==> src/rtl/mem_arbiter_pkg.sv <==
// Shared definitions for the two-requester memory arbiter: FSM state
// encoding, requester identifiers and the latency counter width.
package mem_arbiter_pkg;

    typedef enum logic [1:0] {
        ARB_IDLE = 2'd0,
        ARB_BUSY = 2'd1,
        ARB_ACK  = 2'd2
    } arb_state_t;

    localparam logic REQ_FETCH = 1'b0;
    localparam logic REQ_DATA  = 1'b1;

    // Wide enough for LATENCY-1 with LATENCY up to 15
    localparam int CNT_W = 4;

endpackage

==> src/rtl/mem_arbiter_if.sv <==
// Requester handshakes, shared read data and the memory-side bus of the
// arbiter, bundled so the arbiter and its environment share one definition.
interface mem_arbiter_if #(
    parameter int ADDR_W = 16,
    parameter int DATA_W = 16
);
    logic              f_req;
    logic [ADDR_W-1:0] f_addr;
    logic              f_ack;

    logic              d_req;
    logic              d_we;
    logic [ADDR_W-1:0] d_addr;
    logic [DATA_W-1:0] d_wdata;
    logic              d_ack;

    logic [DATA_W-1:0] rdata;
    logic              busy;
    logic              grant;

    logic              mem_en;
    logic              mem_we;
    logic [ADDR_W-1:0] mem_addr;
    logic [DATA_W-1:0] mem_wdata;
    logic [DATA_W-1:0] mem_rdata;

    modport slave (
        input  f_req, f_addr, d_req, d_we, d_addr, d_wdata, mem_rdata,
        output f_ack, d_ack, rdata, busy, grant,
               mem_en, mem_we, mem_addr, mem_wdata
    );

    modport master (
        output f_req, f_addr, d_req, d_we, d_addr, d_wdata, mem_rdata,
        input  f_ack, d_ack, rdata, busy, grant,
               mem_en, mem_we, mem_addr, mem_wdata
    );

endinterface

==> src/rtl/mem_arbiter_rr_arb2.sv <==
// Combinational two-way round-robin picker: a lone requester wins outright,
// and on a tie the requester that was not granted last time wins.
module rr_arb2
    import mem_arbiter_pkg::*;
(
    input  logic [1:0] req,
    input  logic       last,
    output logic       any,
    output logic       winner
);

    always_comb begin
        any    = |req;
        winner = REQ_FETCH;
        case (req)
            2'b01:   winner = REQ_FETCH;
            2'b10:   winner = REQ_DATA;
            2'b11:   winner = ~last;
            default: winner = REQ_FETCH;
        endcase
    end

endmodule

==> src/rtl/mem_arbiter.sv <==
// Shares a single-port memory between instruction fetch and data access:
// round-robin grant, fixed-latency access, one-cycle ack with read data.
module mem_arbiter
    import mem_arbiter_pkg::*;
#(
    parameter int ADDR_W  = 16,
    parameter int DATA_W  = 16,
    parameter int LATENCY = 1
) (
    input logic          clk,
    input logic          rst_n,
    mem_arbiter_if.slave bus
);

    if (LATENCY < 1 || LATENCY > 15) begin : g_bad_latency
        $error("mem_arbiter: LATENCY must be within 1..15");
    end

    localparam logic [CNT_W-1:0] CNT_INIT = CNT_W'(LATENCY - 1);

    arb_state_t        state, state_n;
    logic [CNT_W-1:0]  cnt, cnt_n;
    logic              grant_q, grant_n;
    logic [ADDR_W-1:0] addr_q, addr_n;
    logic              we_q, we_n;
    logic [DATA_W-1:0] wdata_q, wdata_n;
    logic [DATA_W-1:0] rdata_q, rdata_n;
    logic              pick_any;
    logic              pick_winner;

    rr_arb2 u_pick (
        .req    ({bus.d_req, bus.f_req}),
        .last   (grant_q),
        .any    (pick_any),
        .winner (pick_winner)
    );

    always_ff @(posedge clk or negedge rst_n) begin
        if (!rst_n) begin
            state <= ARB_IDLE;
        end else begin
            state <= state_n;
        end
    end

    // Grant resets to DATA so that FETCH wins the first tie
    always_ff @(posedge clk or negedge rst_n) begin
        if (!rst_n) begin
            cnt     <= '0;
            grant_q <= REQ_DATA;
            addr_q  <= '0;
            we_q    <= 1'b0;
            wdata_q <= '0;
            rdata_q <= '0;
        end else begin
            cnt     <= cnt_n;
            grant_q <= grant_n;
            addr_q  <= addr_n;
            we_q    <= we_n;
            wdata_q <= wdata_n;
            rdata_q <= rdata_n;
        end
    end

    always_comb begin
        state_n = state;
        cnt_n   = cnt;
        grant_n = grant_q;
        addr_n  = addr_q;
        we_n    = we_q;
        wdata_n = wdata_q;
        rdata_n = rdata_q;
        case (state)
            ARB_IDLE: begin
                if (pick_any) begin
                    state_n = ARB_BUSY;
                    cnt_n   = CNT_INIT;
                    grant_n = pick_winner;
                    if (pick_winner == REQ_DATA) begin
                        addr_n  = bus.d_addr;
                        we_n    = bus.d_we;
                        wdata_n = bus.d_wdata;
                    end else begin
                        addr_n  = bus.f_addr;
                        we_n    = 1'b0;
                        wdata_n = '0;
                    end
                end
            end
            ARB_BUSY: begin
                if (cnt == '0) begin
                    rdata_n = bus.mem_rdata;
                    we_n    = 1'b0;
                    state_n = ARB_ACK;
                end else begin
                    cnt_n = cnt - CNT_W'(1);
                end
            end
            ARB_ACK: begin
                state_n = ARB_IDLE;
            end
            default: begin
                state_n = ARB_IDLE;
            end
        endcase
    end

    assign bus.mem_en    = (state == ARB_BUSY);
    assign bus.mem_we    = we_q;
    assign bus.mem_addr  = addr_q;
    assign bus.mem_wdata = wdata_q;
    assign bus.rdata     = rdata_q;
    assign bus.busy      = (state != ARB_IDLE);
    assign bus.grant     = grant_q;
    assign bus.f_ack     = (state == ARB_ACK) && (grant_q == REQ_FETCH);
    assign bus.d_ack     = (state == ARB_ACK) && (grant_q == REQ_DATA);

endmodule

==> src/flat_wrapper.sv <==
// flat-port wrapper written by rule: the top's interface ports become plain ports
module mem_arbiter_flat import mem_arbiter_pkg::*;
#(
    parameter int ADDR_W  = 16,
    parameter int DATA_W  = 16,
    parameter int LATENCY = 1
)
  (clk, rst_n, bus_f_req, bus_f_addr, bus_d_req, bus_d_we, bus_d_addr, bus_d_wdata, bus_mem_rdata, bus_f_ack, bus_d_ack, bus_rdata, bus_busy, bus_grant, bus_mem_en, bus_mem_we, bus_mem_addr, bus_mem_wdata);
  mem_arbiter_if #(.ADDR_W(ADDR_W), .DATA_W(DATA_W)) bus_i ();
  input logic clk;
  input logic rst_n;
  input wire logic [$bits(bus_i.f_req)-1:0] bus_f_req;
  input wire logic [$bits(bus_i.f_addr)-1:0] bus_f_addr;
  input wire logic [$bits(bus_i.d_req)-1:0] bus_d_req;
  input wire logic [$bits(bus_i.d_we)-1:0] bus_d_we;
  input wire logic [$bits(bus_i.d_addr)-1:0] bus_d_addr;
  input wire logic [$bits(bus_i.d_wdata)-1:0] bus_d_wdata;
  input wire logic [$bits(bus_i.mem_rdata)-1:0] bus_mem_rdata;
  output wire logic [$bits(bus_i.f_ack)-1:0] bus_f_ack;
  output wire logic [$bits(bus_i.d_ack)-1:0] bus_d_ack;
  output wire logic [$bits(bus_i.rdata)-1:0] bus_rdata;
  output wire logic [$bits(bus_i.busy)-1:0] bus_busy;
  output wire logic [$bits(bus_i.grant)-1:0] bus_grant;
  output wire logic [$bits(bus_i.mem_en)-1:0] bus_mem_en;
  output wire logic [$bits(bus_i.mem_we)-1:0] bus_mem_we;
  output wire logic [$bits(bus_i.mem_addr)-1:0] bus_mem_addr;
  output wire logic [$bits(bus_i.mem_wdata)-1:0] bus_mem_wdata;
  assign bus_i.f_req = bus_f_req;
  assign bus_i.f_addr = bus_f_addr;
  assign bus_i.d_req = bus_d_req;
  assign bus_i.d_we = bus_d_we;
  assign bus_i.d_addr = bus_d_addr;
  assign bus_i.d_wdata = bus_d_wdata;
  assign bus_i.mem_rdata = bus_mem_rdata;
  assign bus_f_ack = bus_i.f_ack;
  assign bus_d_ack = bus_i.d_ack;
  assign bus_rdata = bus_i.rdata;
  assign bus_busy = bus_i.busy;
  assign bus_grant = bus_i.grant;
  assign bus_mem_en = bus_i.mem_en;
  assign bus_mem_we = bus_i.mem_we;
  assign bus_mem_addr = bus_i.mem_addr;
  assign bus_mem_wdata = bus_i.mem_wdata;
  mem_arbiter #(.ADDR_W(ADDR_W), .DATA_W(DATA_W), .LATENCY(LATENCY)) u_core (.clk(clk), .rst_n(rst_n), .bus(bus_i));
endmodule
==> config.mk <==
export PLATFORM = ihp-sg13g2
export DESIGN_NAME = mem_arbiter_flat
export DESIGN_NICKNAME = d
export VERILOG_FILES = /design/src/rtl/mem_arbiter_pkg.sv /design/src/rtl/mem_arbiter_if.sv /design/src/rtl/mem_arbiter_rr_arb2.sv /design/src/rtl/mem_arbiter.sv /design/src/flat_wrapper.sv
export SDC_FILE = /design/constraint.sdc
export NUM_CORES = 1
export LEC_CHECK = 0
export BUFFER_PORTS_ARGS = -buffer_cell sg13g2_buf_4
export CAP_MARGIN = 30
export CORE_ASPECT_RATIO = 1.5
export CORE_MARGIN = 25
export CORE_UTILIZATION = 44
export DETAILED_ROUTE_END_ITERATION = 10
export GPL_ROUTABILITY_DRIVEN = 0
export HOLD_SLACK_MARGIN = 0.03
export PLACE_DENSITY = 0.78
export SLEW_MARGIN = 20
export SYNTH_ARGS = -nofsm -noshare
export SYNTH_HDL_FRONTEND = slang
export SYNTH_HIERARCHICAL = 1
export SYNTH_SLANG_ARGS = --single-unit
export TNS_END_PERCENT = 100
==> constraint.sdc <==
create_clock -name clk -period 1.15 [get_ports clk]
set_clock_uncertainty 0.15 [all_clocks]
set_input_delay 0.1725 -clock clk [delete_from_list [all_inputs] [get_ports clk]]
set_output_delay 0.1725 -clock clk [all_outputs]
set_load 0.01 [all_outputs]
## Word level (Yosys, flattened, before mapping)

Cells that the tools add are included.

- Input port bits: 69
- Register bits: 56
- Output and inout port bits: 54
- Logic and storage cells: 41

- Eq/ne operators: 7
- Bitwise gates (word level): 1
- Multiplexer cells: 13
- Reductions and logical operators: 12
- Add/subtract/negate cells: 1

Operators with widths:

| kind | number |
|---|---|
| 16-bit two-way mux | 2 |
| 4-bit two-way mux | 2 |
| 4-bit case mux with 2 select lines | 1 |
| 2-bit == test, second input constant | 3 |
| 2-bit AND reduction | 3 |
| 3-bit AND reduction | 2 |
| 4-bit zero test | 1 |
| 2-bit two-way mux | 2 |
| 2-bit by 1-bit != test with 1-bit output, second input constant | 2 |
| 1-bit case mux with 2 select lines | 2 |
| 2-bit case mux with 2 select lines | 1 |
| 2-bit nonzero test | 2 |
| 4-bit by 1-bit subtractor with 4-bit output, second input constant | 1 |
| 1-bit two-way mux | 3 |
| 2-bit by 1-bit == test with 1-bit output, second input constant | 1 |
| 1-bit logical AND | 2 |
| 2-bit zero test | 1 |
| 2-bit != test, second input constant | 1 |
| 2-bit OR reduction | 1 |
| 1-bit NOT | 1 |

## Logic depth before layout (Yosys ltp)

Gate-level depths: netlist of run 1.

- Word-level depth: 5
- Mapped depth: 7
- Depth with buffers taken out: 5

## Hierarchy

The synthesis of run 1 kept the hierarchy.

By module, submodules not included:

| module | area each (µm²) | sequential area each (µm²) | cells each | instances |
|---|---|---|---|---|
| mem_arbiter | 4565.0 | 2743.4 | 206 | 1 |
| rr_arb2 | 23.6 | 0.0 | 3 | 1 |

## Worst setup path after synthesis of run 1

Ideal clock, no wire load.

- Path type: reg-to-reg
- From: register u_core.grant_q (netlist: u_core/bus.grant)
- To: register u_core.addr_q[10] (netlist: u_core/bus.mem_addr[10])
- Clock period less this slack: 1.231 ns
- Library setup time: 0.122 ns
- Required time: 0.878 ns
- Stages on the path, launching flop included: 7
- Buffers on the path: 2
- Setup slack: -0.081 ns
- Arrival time: 0.959 ns
- Cells stage by stage: dfrbpq_1 inv_1 a21oi_1 buf_2 buf_1 mux2_1 mux2_1

- Word-level cells in the longest chain between the ends: 3

Ends and longest elaborated chain:

| what | line | source |
|---|---|---|
| start: declaration | mem_arbiter.sv:23 | `logic grant_q, grant_n;` |
| start signal: assignment | mem_arbiter.sv:57 | `grant_q <= grant_n;` |
| 1-bit NOT | mem_arbiter_rr_arb2.sv:18 | `2'b11: winner = ~last;` |
| 1-bit case mux with 2 select lines | mem_arbiter_rr_arb2.sv:15 | `case (req)` |
| net u_core.pick_winner | mem_arbiter.sv:29 | `logic pick_winner;` |
| 16-bit two-way mux | mem_arbiter.sv:79 | `if (pick_winner == REQ_DATA) begin` |
| end signal: assignment | mem_arbiter.sv:58 | `addr_q <= addr_n;` |
| end: declaration | mem_arbiter.sv:24 | `logic [ADDR_W-1:0] addr_q, addr_n;` |

The timed path passes the listed nets, and every way through them passes these cells.
A chain may end at the register's enable or synchronous reset.

## Worst setup path after layout of run 1

- From: register u_core.state[1]
- To: output port bus_d_ack

- Word-level cells in the longest chain between the ends: 2

Ends and longest elaborated chain:

| what | line | source |
|---|---|---|
| start: declaration | mem_arbiter.sv:21 | `arb_state_t state, state_n;` |
| start signal: assignment | mem_arbiter.sv:42 | `state <= state_n;` |
| 2-bit == test | mem_arbiter.sv:116 | `assign bus.d_ack = (state == ARB_ACK) && (grant_q == REQ_DATA);` |
| 1-bit logical AND | mem_arbiter.sv:116 |  |
| end: declaration | flat_wrapper.sv:20 | `output wire logic [$bits(bus_i.d_ack)-1:0] bus_d_ack;` |

Every way passes these cells.

==> results.md, run 1 <==
* Clock slew at reported path FFs at 0.05 ns
* Uppermost routed layer: Metal5
* Die width at 133 um
* CP startpoint: u_core/state[1]$_DFFE_PN0P_
* Die Footprint at 23400 um^2
* Crit share post-route at 97.6%
* N_taps at 0
* Chip height at 175 um
* Hold Path Class: input port to flop
* Aggregate routed wire length at 13.1 mm
* CTS tree: done
* Hold_ws at 0.0778 ns
* Post-synth top cells: 56 x dfrbpq_1, 41 x mux2_1, 26 x inv_1, 22 x o21ai_1, 16 x nand4_1
* Vias per cell at 5.53
* Cells after DPL at 353
* Fmax at 891 MHz
* Outcome: complete, no violations
* CP Buf/Inv Count at 2
* Initial DRC Count at 204
* Final #Nets at 484
* Core Rows at 32
* First-pass iteration count of the detailed router at 4
* RR Endpoint: u_core/bus.rdata[4]$_DFFE_PN0P_
* Cts bufs inserted at 9
* Max-Cap Viols at 0
* CP peak stage delay at 0.20 ns
* Post-synth top area share at 59.8%
* Pin count of the biggest net entering global routing at 9
* Wire length on Metal2 at 8.17 mm
* Syn Nets at 278
* Synth area leaders: dfrbpq_1 60%, mux2_1 16%, o21ai_1 4.3%, nand4_1 3.8%, mux2_2 3.5%
* CTS sink cnt at 56
* Largest fanout on the critical path at 3
* Metal3 WL post-DR at 4.71 mm
* R2R Path Start: u_core/cnt[2]$_DFFE_PN0P_
* Num ports at 123
* Mean Syn Cell Area at 22.0 um^2
* Setup crit start kind: flop
* Worst r2r path cells at 4
* Crit path to: bus_d_ack
* Root Driver: buf_4
* Final Slew Violations at 0
* Max-slew headroom at 90.6%
* Worst path cell trace: buf_2 -> nor2b_2 -> and2_1 -> buf_8
* DRT antenna net count at 0
* First-pass GRT wire length at 18.5 mm
* Fin. Hold Viols at 0
* Routed length per placed instance at 31.8 um
* Worst-Skew Late Latency at 0.23 ns
* CP max stage cell: dfrbpq_2
* DR DRC count at 0
* Mapped Area at 4590 um^2
* Metal4 wire length at 236 um
* CP Data Arrival Time at 0.80 ns
* Core Region at 9990 um^2
* Seq/Total Area, Yosys at 59.8%
* Setup repair after global routing missed its margin: yes
* Clk buf depth at 2
* Final setup viols at 0
* Port-buffer cells at 122
* Hpwl dp at 9.83 mm
* Top-count cell post-synth: dfrbpq_1
* R2R setup slack at 0.03 ns
* Dominant synthesized flop cell: dfrbpq_1
* Post-synthesis cell type count at 25
* Peak supply drop at 8110 uV
* P_leak at 239 nW
* Delay-heaviest family, CP: simple AND/OR/NAND/NOR gates
* Antenna Cells at 0
* Period minus WS final at 1.12 ns
* Synth-to-layout area growth at 63.3%
* Synth Warn # at 5
* Finished Layout Cells at 413
* Actual slew at the worst max-slew pin at 0.235 ns
* Overflow after GRT at 0
* Initial Utilization at 45.9%
* Total number of H-tree levels at 3
* Max-fanout violation count at 0
* P per Cell Area at 1100 nW/um^2
* Layout cell share with drive strength beyond 1 at 41.6%
* Number of global-route vias before repair at 2308
* CP endpoint kind: output port
* Cell taking the most area after synthesis: dfrbpq_1
* Initial antenna violation count at 0
* Yosys reg bits at 56
* Setup CP Type: flop to output port
* Gr usage total at 7.53%
* CP Depth at 4
* Worst Path Required at 0.83 ns
* Vias post-DR at 2282
* Synth Instances at 209
[report_power, final]
part	internal (mW)	total (mW)	switching, mW
sequential	3.87	4.21	0.333
clock	0.289	0.669	0.380
combinational	2.09	3.39	1.31
[repair_timing]
item,4_1_cts,5_1_grt
pin swaps,1,3
setup endpoints to repair,18,23
hold buffers,34,0
gates cloned,0,0
endpoints found under the hold margin,35,0
gates resized for setup,7,14
setup buffers,2,16
[tightest hold or removal path, stage by stage]
cell	delay, ns
buf_4	0.06
mux2_1	0.08
mux2_1	0.08
[cell type report]
class | count | area (um^2)
Multi-Input combinational cell | 112 | 1530
Timing Repair Buffer | 210 | 2930
Clock buffer | 9 | 131
Inverter | 26 | 145
Fill cell | 387 | 2490
Sequential cell | 56 | 2750
[flip-flops by register name, indices dropped and copies added, names as in the netlist]
signal	count
u_core/bus.rdata	16
u_core/bus.mem_addr	16
u_core/bus.grant	1
u_core/bus.mem_we	1
u_core/bus.mem_wdata	16
u_core/state	2
u_core/cnt	4
[worst min-delay path by stage]
| stage | slack [ns] | cells past startpoint | startpoint | to |
|---|---|---|---|---|
| after floorplan | 0.11 | 2 | u_core/cnt[3]$_DFFE_PN0P_ | u_core/cnt[3]$_DFFE_PN0P_ |
| after global placement | 0.12 | 2 | u_core/cnt[3]$_DFFE_PN0P_ | u_core/cnt[3]$_DFFE_PN0P_ |
| after detailed placement | 0.13 | 2 | u_core/cnt[3]$_DFFE_PN0P_ | u_core/cnt[3]$_DFFE_PN0P_ |
| after CTS | 0.04 | 5 | bus_d_req | u_core/bus.mem_wdata[12]$_DFFE_PN0P_ |
| after global routing | 0.05 | 3 | bus_d_addr[7] | u_core/bus.mem_addr[7]$_DFFE_PN0P_ |
| final | 0.08 | 3 | bus_d_addr[8] | u_core/bus.mem_addr[8]$_DFFE_PN0P_ |
[kinds of logic (layout without fill, tap and decap cells)]
family                 count (synthesis)  after routing  share of synthesized area (%)
AOI/OAI and AO/OA                     30             30                           6.17
DFF                                   56             56                           59.8
muxes                                 49             49                           19.7
buffers and inverters                 41            245                           7.04
and+or+nand+nor                       33             33                           7.32
[cells in the final DEF (no fill, tap or decap), types with 2 or more instances in the layout]
cell type,instances
mux2_2,8
dfrbpq_2,3
dfrbpq_1,53
nor2_1,2
buf_1,32
or2_1,2
buf_8,10
nor3_1,3
buf_4,130
a21oi_1,4
dlygate4sd3_1,34
inv_1,24
nand4_1,16
inv_2,2
buf_2,12
nand2_1,2
mux2_1,41
o21ai_1,22
and2_2,2
[through the flow]
stage / total power [mW] / cell area, um^2 / utilization, % / setup TNS, ns / setup WS [ns]
after detailed placement: 7.31 / 6590 / 66.0 / -0.476 / -0.0635
after CTS: 8.10 / 7310 / 73.2 / 0 / 0.0150
after global placement: 7.24 / 6590 / 66.0 / -0.163 / -0.0174
after global routing: 8.67 / 7490 / 75.0 / -0.219 / -0.0458
after floorplan: 5.61 / 4600 / - / 0 / 0.0310
final: 8.27 / 7490 / 75.0 / 0 / 0.0277
[routing by layer]
metal   GRT usage (%)  up-vias
Metal1              -     1181
Metal3           9.30       42
Metal4              0        2
Metal2           22.3     1057
Metal5              0        -
Power figures use the tool's default switching activity.
==> run 2, diff against run 1 <==
--- a/config.mk
+++ b/config.mk
@@ -9,7 +9,7 @@
 export CAP_MARGIN = 30
 export CORE_ASPECT_RATIO = 1.5
 export CORE_MARGIN = 25
-export CORE_UTILIZATION = 44
+export CORE_UTILIZATION = 43
 export DETAILED_ROUTE_END_ITERATION = 10
 export GPL_ROUTABILITY_DRIVEN = 0
 export HOLD_SLACK_MARGIN = 0.03
@@ -17,6 +17,5 @@
 export SLEW_MARGIN = 20
 export SYNTH_ARGS = -nofsm -noshare
 export SYNTH_HDL_FRONTEND = slang
-export SYNTH_HIERARCHICAL = 1
 export SYNTH_SLANG_ARGS = --single-unit
 export TNS_END_PERCENT = 100
==> run 2 against run 1 <==
Compared with the run above: non-clock buffer count up 21; sequential power down 1%; setup slack better by 0.026 ns; register-to-register slack better by 0.03 ns; area after synthesis down 6.2%; maximum frequency up 2.4%; largest cell class unchanged.
==> results.md, run 2 <==
* Outcome: complete, no violations (unchanged)
* Switch Pwr at 2.07 mW (was 2.02 mW)
* First-pass GRT wire length at 19.4 mm (was 18.5 mm)
* Hpwl dp at 9.55 mm (was 9.83 mm)
* Worst r2r path cells at 7 (was 4)
* Total power at 8.11 mW (was 8.27 mW)
* Setup crit start kind: flop (unchanged)
* Port-buffer cells at 122 (unchanged)
* Synth-to-layout area growth at 75.0% (was 63.3%)
* Synth Warn # at 1 (was 5)
* CTS sink cnt at 56 (unchanged)
* Cells after DPL at 348 (was 353)
* Chip height at 173 um (was 175 um)
* Post-synth top area share at 63.8% (was 59.8%)
* Mean Syn Cell Area at 21.2 um^2 (was 22.0 um^2)
* Seq/Total Area, Yosys at 63.8% (was 59.8%)
* CP Data Arrival Time at 1.05 ns (was 0.80 ns)
* P_leak at 231 nW (was 239 nW)
* Fin. Hold Viols at 0 (unchanged)
* Layout cell share with drive strength beyond 1 at 40.5% (was 41.6%)
* CP Buf/Inv Count at 3 (was 2)
* Clock power frac at 8.4% (was 8.1%)
* Post-synth top cells: 56 x dfrbpq_1, 35 x inv_1, 33 x a22oi_1, 21 x o21ai_1 (was 56 x dfrbpq_1, 41 x mux2_1, 26 x inv_1, 22 x o21ai_1, 16 x nand4_1)
* Yosys reg bits at 56 (unchanged)
* CP max stage cell: dfrbpq_2 (unchanged)
* Synth area leaders: dfrbpq_1 64%, a22oi_1 8.3%, inv_1 4.4%, o21ai_1 4.4%, mux2_2 3.7% (was dfrbpq_1 60%, mux2_1 16%, o21ai_1 4.3%, nand4_1 3.8%, mux2_2 3.5%)
* Max-slew headroom at 90.4% (was 90.6%)
* Metal3 WL post-DR at 4.21 mm (was 4.71 mm)
* N_taps at 0 (unchanged)
* DR DRC count at 0 (unchanged)
* Switching Fraction at 25.6% (was 24.4%)
* Dominant synthesized flop cell: dfrbpq_1 (unchanged)
* Final #Nets at 501 (was 484)
* Syn Nets at 272 (was 278)
* Root Driver: buf_4 (unchanged)
* Initial Utilization at 43.9% (was 45.9%)
* Cts bufs inserted at 9 (unchanged)
* Clock slew at reported path FFs at 0.05 ns (about the same)
* Cell taking the most area after synthesis: dfrbpq_1 (unchanged)
* DRT antenna net count at 0 (unchanged)
* P per Cell Area at 1080 nW/um^2 (was 1100 nW/um^2)
* Finished Layout Cells at 430 (was 413)
* Worst path cell trace: nor2_2 -> buf_2 -> o21ai_1 -> buf_4 -> buf_8 -> a22oi_1 -> o21ai_1 (was buf_2 -> nor2b_2 -> and2_1 -> buf_8)
* Internal power at 6.03 mW (was 6.25 mW)
* Post-synthesis cell type count at 27 (was 25)
* CP peak stage delay at 0.21 ns (was 0.20 ns)
* Vias per cell at 5.61 (was 5.53)
* Actual slew at the worst max-slew pin at 0.240 ns (was 0.235 ns)
* Die width at 132 um (was 133 um)
* Initial DRC Count at 197 (was 204)
* Final setup viols at 0 (unchanged)
* Mapped Area at 4300 um^2 (was 4590 um^2)
* Final Slew Violations at 0 (unchanged)
* Setup CP Type: flop to flop (was flop to output port)
* Finished Core Util at 76.8% (was 75.0%)
* Die Footprint at 22700 um^2 (was 23400 um^2)
* Wire length on Metal2 at 8.56 mm (was 8.17 mm)
* Setup repair after global routing missed its margin: yes (unchanged)
* Fill cell count at 376 (was 387)
* CTS tree: done (unchanged)
* Hold Path Class: input port to asynchronous set/reset pin (was input port to flop)
* Combinational Power Share at 40.4% (was 41.0%)
* Metal4 wire length at 679 um (was 236 um)
* RR Endpoint: u_core.bus.mem_addr[9]$_DFFE_PN0P_ (was u_core/bus.rdata[4]$_DFFE_PN0P_)
* Synth Instances at 203 (was 209)
* Hold_ws at 0.117 ns (was 0.0778 ns)
* Core Region at 9810 um^2 (was 9990 um^2)
* Period minus WS final at 1.10 ns (was 1.12 ns)
* Seq pwr share at 51.3% (was 50.9%)
* Vias post-DR at 2414 (was 2282)
* Core Rows at 32 (unchanged)
* Leading cell types in the layout, fill and taps excluded: 136 x buf_4, 65 x dlygate4sd3_1, 54 x dfrbpq_1, 33 x a22oi_1, 33 x inv_1 (was 130 x buf_4, 53 x dfrbpq_1, 41 x mux2_1, 34 x dlygate4sd3_1, 32 x buf_1)
* Largest fanout on the critical path at 8 (was 3)
* Total number of H-tree levels at 3 (unchanged)
* Delay-heaviest family, CP: buffers and inverters (was simple AND/OR/NAND/NOR gates)
* Max-Cap Viols at 0 (unchanged)
* Num ports at 123 (unchanged)
* Worst-Skew Late Latency at 0.23 ns (about the same)
* Most common cell after layout, fill and taps aside: buf_4 (unchanged)
* Fmax at 912 MHz (was 891 MHz)
* CP endpoint kind: flop (was output port)
* R2R setup slack at 0.05 ns (was 0.03 ns)
* Initial antenna violation count at 0 (unchanged)
* Pin count of the biggest net entering global routing at 9 (unchanged)
* Aggregate routed wire length at 13.4 mm (was 13.1 mm)
* Antenna Cells at 0 (unchanged)
* Number of global-route vias before repair at 2444 (was 2308)
* Peak supply drop at 5910 uV (was 8110 uV)
* First-pass iteration count of the detailed router at 4 (unchanged)
* Worst Path Required at 1.11 ns (was 0.83 ns)
* Routed length per placed instance at 31.3 um (was 31.8 um)
* Crit share post-route at 95.3% (was 97.6%)
* Max-fanout violation count at 0 (unchanged)
* Gr usage total at 8.05% (was 7.53%)
* Overflow after GRT at 0 (unchanged)
* R2R Path Start: u_core.state[1]$_DFFE_PN0P_ (was u_core/cnt[2]$_DFFE_PN0P_)
* CP most frequent cell: o21ai_1
* Top-count cell post-synth: dfrbpq_1 (unchanged)
* Clk buf depth at 2 (unchanged)
-- run 2: worst max-delay path by stage --
stage / startpoint / end / slack (ns) / cells after the start
detailed placement: u_core.state[1]$_DFFE_PN0P_ / u_core.bus.mem_addr[0]$_DFFE_PN0P_ / -0.05 / 5
global placement: u_core.state[1]$_DFFE_PN0P_ / u_core.bus.mem_addr[9]$_DFFE_PN0P_ / -0.02 / 5
floorplan: u_core.cnt[0]$_DFFE_PN0P_ / u_core.bus.rdata[10]$_DFFE_PN0P_ / 0.09 / 6
CTS: u_core.state[1]$_DFFE_PN0P_ / u_core.bus.mem_wdata[3]$_DFFE_PN0P_ / 0.003 / 5
finish: u_core.state[1]$_DFFE_PN0P_ / u_core.bus.mem_addr[9]$_DFFE_PN0P_ / 0.05 / 7
global route: u_core.state[1]$_DFFE_PN0P_ / u_core.bus.mem_wdata[1]$_DFFE_PN0P_ / -0.008 / 7
-- run 2: stage by stage --
step / setup WS (ns) / cell area, um^2 / setup TNS, ns
2_1_floorplan: 0.0921 / 4300 / 0
3_3_place_gp: -0.0177 / 6210 / -0.0177
3_5_place_dp: -0.0470 / 6210 / -0.175
4_1_cts: 0.00275 / 7430 / 0
5_1_grt: -0.00844 / 7530 / -0.0166
6_report: 0.0541 / 7530 / 0
-- run 2: repair_timing --
action / in CTS / in global routing
setup endpoints to repair: 16 / 49
gates resized for setup: 3 / 14
setup buffers: 1 / 7
hold endpoints to repair: 49 / 0
pin swaps: 1 / 3
hold buffers: 65 / 0
-- run 2: power by group through the flow --
stage	clock, mW	sequential (mW)	combinational [mW]
after global placement	0	4.16	2.89
final	0.679	4.16	3.27
after detailed placement	0	4.16	2.95
after CTS	0.700	4.13	3.13
after floorplan	0	4.25	1.31
after global routing	0.765	4.21	3.50
-- run 2: cell families (layout without fill, tap and decap cells) --
family	Yosys count	in the layout	share of synthesized area, %
buffers and inverters	49	276	10.2
flip-flops	56	56	63.8
AND/OR/NAND/NOR	27	27	6.03
AO/OA/AOI/OAI	55	55	13.0
multiplexers	16	16	7.08
-- run 2: cell type report --
| class | count | area, um^2 | area share [%] |
|---|---|---|---|
| Clock buffer | 9 | 131 | 1.73 |
| Timing Repair Buffer | 231 | 3310 | 43.9 |
| Inverter | 36 | 209 | 2.77 |
| Multi-Input combinational cell | 98 | 1140 | 15.1 |
| Sequential cell | 56 | 2750 | 36.5 |
-- run 2: layer usage --
layer | vias up | part of all wire, % | GRT usage [%]
Metal5 | - | 0 | 0
Metal4 | 0 | 5.0 | 0.187
Metal1 | 1197 | - | -
Metal3 | 61 | 31 | 8.60
Metal2 | 1156 | 64 | 25.8
==> run 3, diff against run 2 <==
--- a/config.mk
+++ b/config.mk
@@ -7,13 +7,16 @@
 export LEC_CHECK = 0
 export BUFFER_PORTS_ARGS = -buffer_cell sg13g2_buf_4
 export CAP_MARGIN = 30
+export CELL_PAD_IN_SITES_DETAIL_PLACEMENT = 1
+export CELL_PAD_IN_SITES_GLOBAL_PLACEMENT = 1
 export CORE_ASPECT_RATIO = 1.5
 export CORE_MARGIN = 25
-export CORE_UTILIZATION = 43
+export CORE_UTILIZATION = 33
 export DETAILED_ROUTE_END_ITERATION = 10
 export GPL_ROUTABILITY_DRIVEN = 0
 export HOLD_SLACK_MARGIN = 0.03
-export PLACE_DENSITY = 0.78
+export PLACE_DENSITY_LB_ADDON = 0.1
+export REMOVE_ABC_BUFFERS = 1
 export SLEW_MARGIN = 20
 export SYNTH_ARGS = -nofsm -noshare
 export SYNTH_HDL_FRONTEND = slang
==> run 3 against run 2 <==
Compared with the run above: the flow now finishes with violations (setup timing); die area grew 20%; non-clock buffer count grew 2; setup slack lost 0.055 ns; largest cell class unchanged; register-to-register slack lost 0.06 ns; global-route usage shrank 0.79 points; maximum frequency shrank 4.8%; cell count grew 0.47%; design area grew 1.3%; sequential power is essentially flat; via count shrank 3.0%; utilization shrank 16 points; combinational power grew 4%.
==> results.md, run 3 (synthesis gave the netlist of run 2 again) <==
* Outcome: finished, violations left (was complete, no violations)
* Violated checks: setup timing
* Die Footprint at 27200 um^2 (was 22700 um^2)
* Vias post-DR at 2341 (was 2414)
* Peak supply drop at 14900 uV (was 5910 uV)
* Period minus WS final at 1.15 ns (was 1.10 ns)
* Clock slew at reported path FFs at 0.06 ns (was 0.05 ns)
* Internal power at 6.17 mW (was 6.03 mW)
* Max-fanout violation count at 0 (unchanged)
* CTS tree: done (unchanged)
* Synth-to-layout area growth at 77.4% (was 75.0%)
* CP Data Arrival Time at 1.12 ns (was 1.05 ns)
* DRT antenna net count at 0 (unchanged)
* Final worst setup slack at -0.000933 ns (was 0.0541 ns)
* Worst Path Required at 1.12 ns (was 1.11 ns)
* Gr usage total at 7.26% (was 8.05%)
* Aggregate routed wire length at 14.2 mm (was 13.4 mm)
* Final #Nets at 503 (was 501)
* Core Region at 12600 um^2 (was 9810 um^2)
* Chip height at 190 um (was 173 um)
* Die width at 143 um (was 132 um)
* Setup crit start kind: flop (unchanged)
* First-pass iteration count of the detailed router at 4 (unchanged)
* Cells after DPL at 350 (was 348)
* Initial DRC Count at 67 (was 197)
* Final Slew Violations at 0 (unchanged)
* Setup CP Type: flop to flop (unchanged)
* Most common cell after layout, fill and taps aside: buf_4 (unchanged)
* Combinational Power Share at 41.2% (was 40.4%)
* Setup repair after global routing missed its margin: yes (unchanged)
* Initial Utilization at 34.1% (was 43.9%)
* DR DRC count at 0 (unchanged)
* Max-slew headroom at 90.6% (was 90.4%)
* Routed length per placed instance at 32.9 um (was 31.3 um)
* Fmax at 869 MHz (was 912 MHz)
* R2R Path Start: u_core.cnt[2]$_DFFE_PN0P_ (was u_core.state[1]$_DFFE_PN0P_)
* Finished Layout Cells at 432 (was 430)
* CP max stage cell: dfrbpq_2 (unchanged)
* Total number of H-tree levels at 3 (unchanged)
* Crit share post-route at 100% (was 95.3%)
* CP peak stage delay at 0.20 ns (was 0.21 ns)
* Vias per cell at 5.42 (was 5.61)
* CP startpoint: u_core.cnt[2]$_DFFE_PN0P_ (was u_core.state[1]$_DFFE_PN0P_)
* Max-Cap Viols at 0 (unchanged)
* Layout cell share with drive strength beyond 1 at 41.9% (was 40.5%)
* P_leak at 356 nW (was 231 nW)
* CP endpoint kind: flop (unchanged)
* Total power at 8.27 mW (was 8.11 mW)
* Hpwl dp at 10.2 mm (was 9.55 mm)
* Num ports at 123 (unchanged)
* Core Rows at 36 (was 32)
* Switching Fraction at 25.4% (was 25.6%)
* Fin. Hold Viols at 0 (unchanged)
* Pin count of the biggest net entering global routing at 9 (unchanged)
* Initial antenna violation count at 0 (unchanged)
* Final setup viols at 1 (was 0)
* Antenna Cells at 0 (unchanged)
* Largest fanout on the critical path at 6 (was 8)
* Hold wc startpoint: bus_f_req
* Number of global-route vias before repair at 2588 (was 2444)
* Hold_ws at 0.0397 ns (was 0.117 ns)
* Worst-Skew Late Latency at 0.24 ns (was 0.23 ns)
* Seq pwr share at 50.3% (was 51.3%)
* N_taps at 0 (unchanged)
* Clk buf depth at 2 (unchanged)
* Cts bufs inserted at 9 (unchanged)
* Switch Pwr at 2.10 mW (was 2.07 mW)
* Worst path cell trace: nor2_2 -> and2_1 -> and2_2 -> buf_2 -> mux2_2 (was nor2_2 -> buf_2 -> o21ai_1 -> buf_4 -> buf_8 -> a22oi_1 -> o21ai_1)
* CTS sink cnt at 56 (unchanged)
* Port-buffer cells at 122 (unchanged)
* Overflow after GRT at 0 (unchanged)
* First-pass GRT wire length at 20.7 mm (was 19.4 mm)
* Leading cell types in the layout, fill and taps excluded: 138 x buf_4, 66 x dlygate4sd3_1, 49 x dfrbpq_1, 34 x inv_1, 33 x a22oi_1 (was 136 x buf_4, 65 x dlygate4sd3_1, 54 x dfrbpq_1, 33 x a22oi_1, 33 x inv_1)
* Clock power frac at 8.5% (was 8.4%)
* P per Cell Area at 1080 nW/um^2 (about the same)
* Actual slew at the worst max-slew pin at 0.235 ns (was 0.240 ns)
* Setup TNS at -0.000933 ns (was 0 ns)
* Root Driver: buf_4 (unchanged)
* Hold Path Class: input port to flop (was input port to asynchronous set/reset pin)
==> run 3: changes by cell type in the layout (fill, tap and decap cells not counted), sizes merged <==
cell,change
buf,+1
dlygate4sd3,+1
==> run 3: worst max-delay path, delay by kind of cell (launching register included) <==
kind	cells	cell delay, ns
buf+inv	1	0.12
flops	1	0.20
mux	1	0.17
simple gates	3	0.40
==> run 3: final cells by class <==
type	count	area (um^2)
repair buffers	233	3400
inverters	36	203
clock buffers	9	131
fillers	753	4970
multi-input cells	98	1140
flip-flops and latches	56	2760
==> run 3: repair_timing <==
item	4_1_cts	5_1_grt
resized for setup	4	24
hold buffers	66	0
setup endpoints to repair	26	48
hold endpoints to repair	50	0
pin swaps	1	10
setup buffers	0	7
==> run 3: final timing paths <==
check | end | slack, ns | cells after the start
max in group asynchronous | u_core.bus.mem_addr[4]$_DFFE_PN0P_ | 0.14 | 4
hold / removal | u_core.bus.mem_addr[2]$_DFFE_PN0P_ | 0.04 | 3
hold reg to reg | u_core.bus.mem_we$_DFFE_PN0P_ | 0.16 | 2
setup / recovery | u_core.bus.rdata[15]$_DFFE_PN0P_ | -0.0009 | 5
setup reg to reg | u_core.bus.rdata[15]$_DFFE_PN0P_ | -0.0009 | 5
min in group asynchronous | u_core.bus.rdata[15]$_DFFE_PN0P_ | 0.37 | 2
==> run 3: per-layer routing <==
layer	up-vias	track usage [%]	wire length, um
Metal2	1103	20.4	8720
Metal3	34	9.66	5340
Metal5	-	0	0
Metal4	0	0.0835	157
Metal1	1204	-	-
==> run 3: metrics by stage <==
step / worst slack, ns / util [%] / area (um^2)
final: -0.000933 / 60.6 / 7640
after global routing: -0.0572 / 60.6 / 7640
after CTS: -0.00200 / 59.1 / 7460
after detailed placement: -0.0450 / 49.5 / 6230
after global placement: 0.0112 / 49.5 / 6230
after floorplan: -0.541 / - / 4070
==> run 3: power by group through the flow <==
stage / Combinational (mW) / Clock, mW / Sequential (mW)
4_1_cts: 3.17 / 0.727 / 4.15
3_5_place_dp: 3.01 / 0 / 4.18
3_3_place_gp: 2.96 / 0 / 4.16
5_1_grt: 3.68 / 0.795 / 4.23
6_report: 3.41 / 0.702 / 4.16
2_1_floorplan: 1.02 / 0 / 4.25
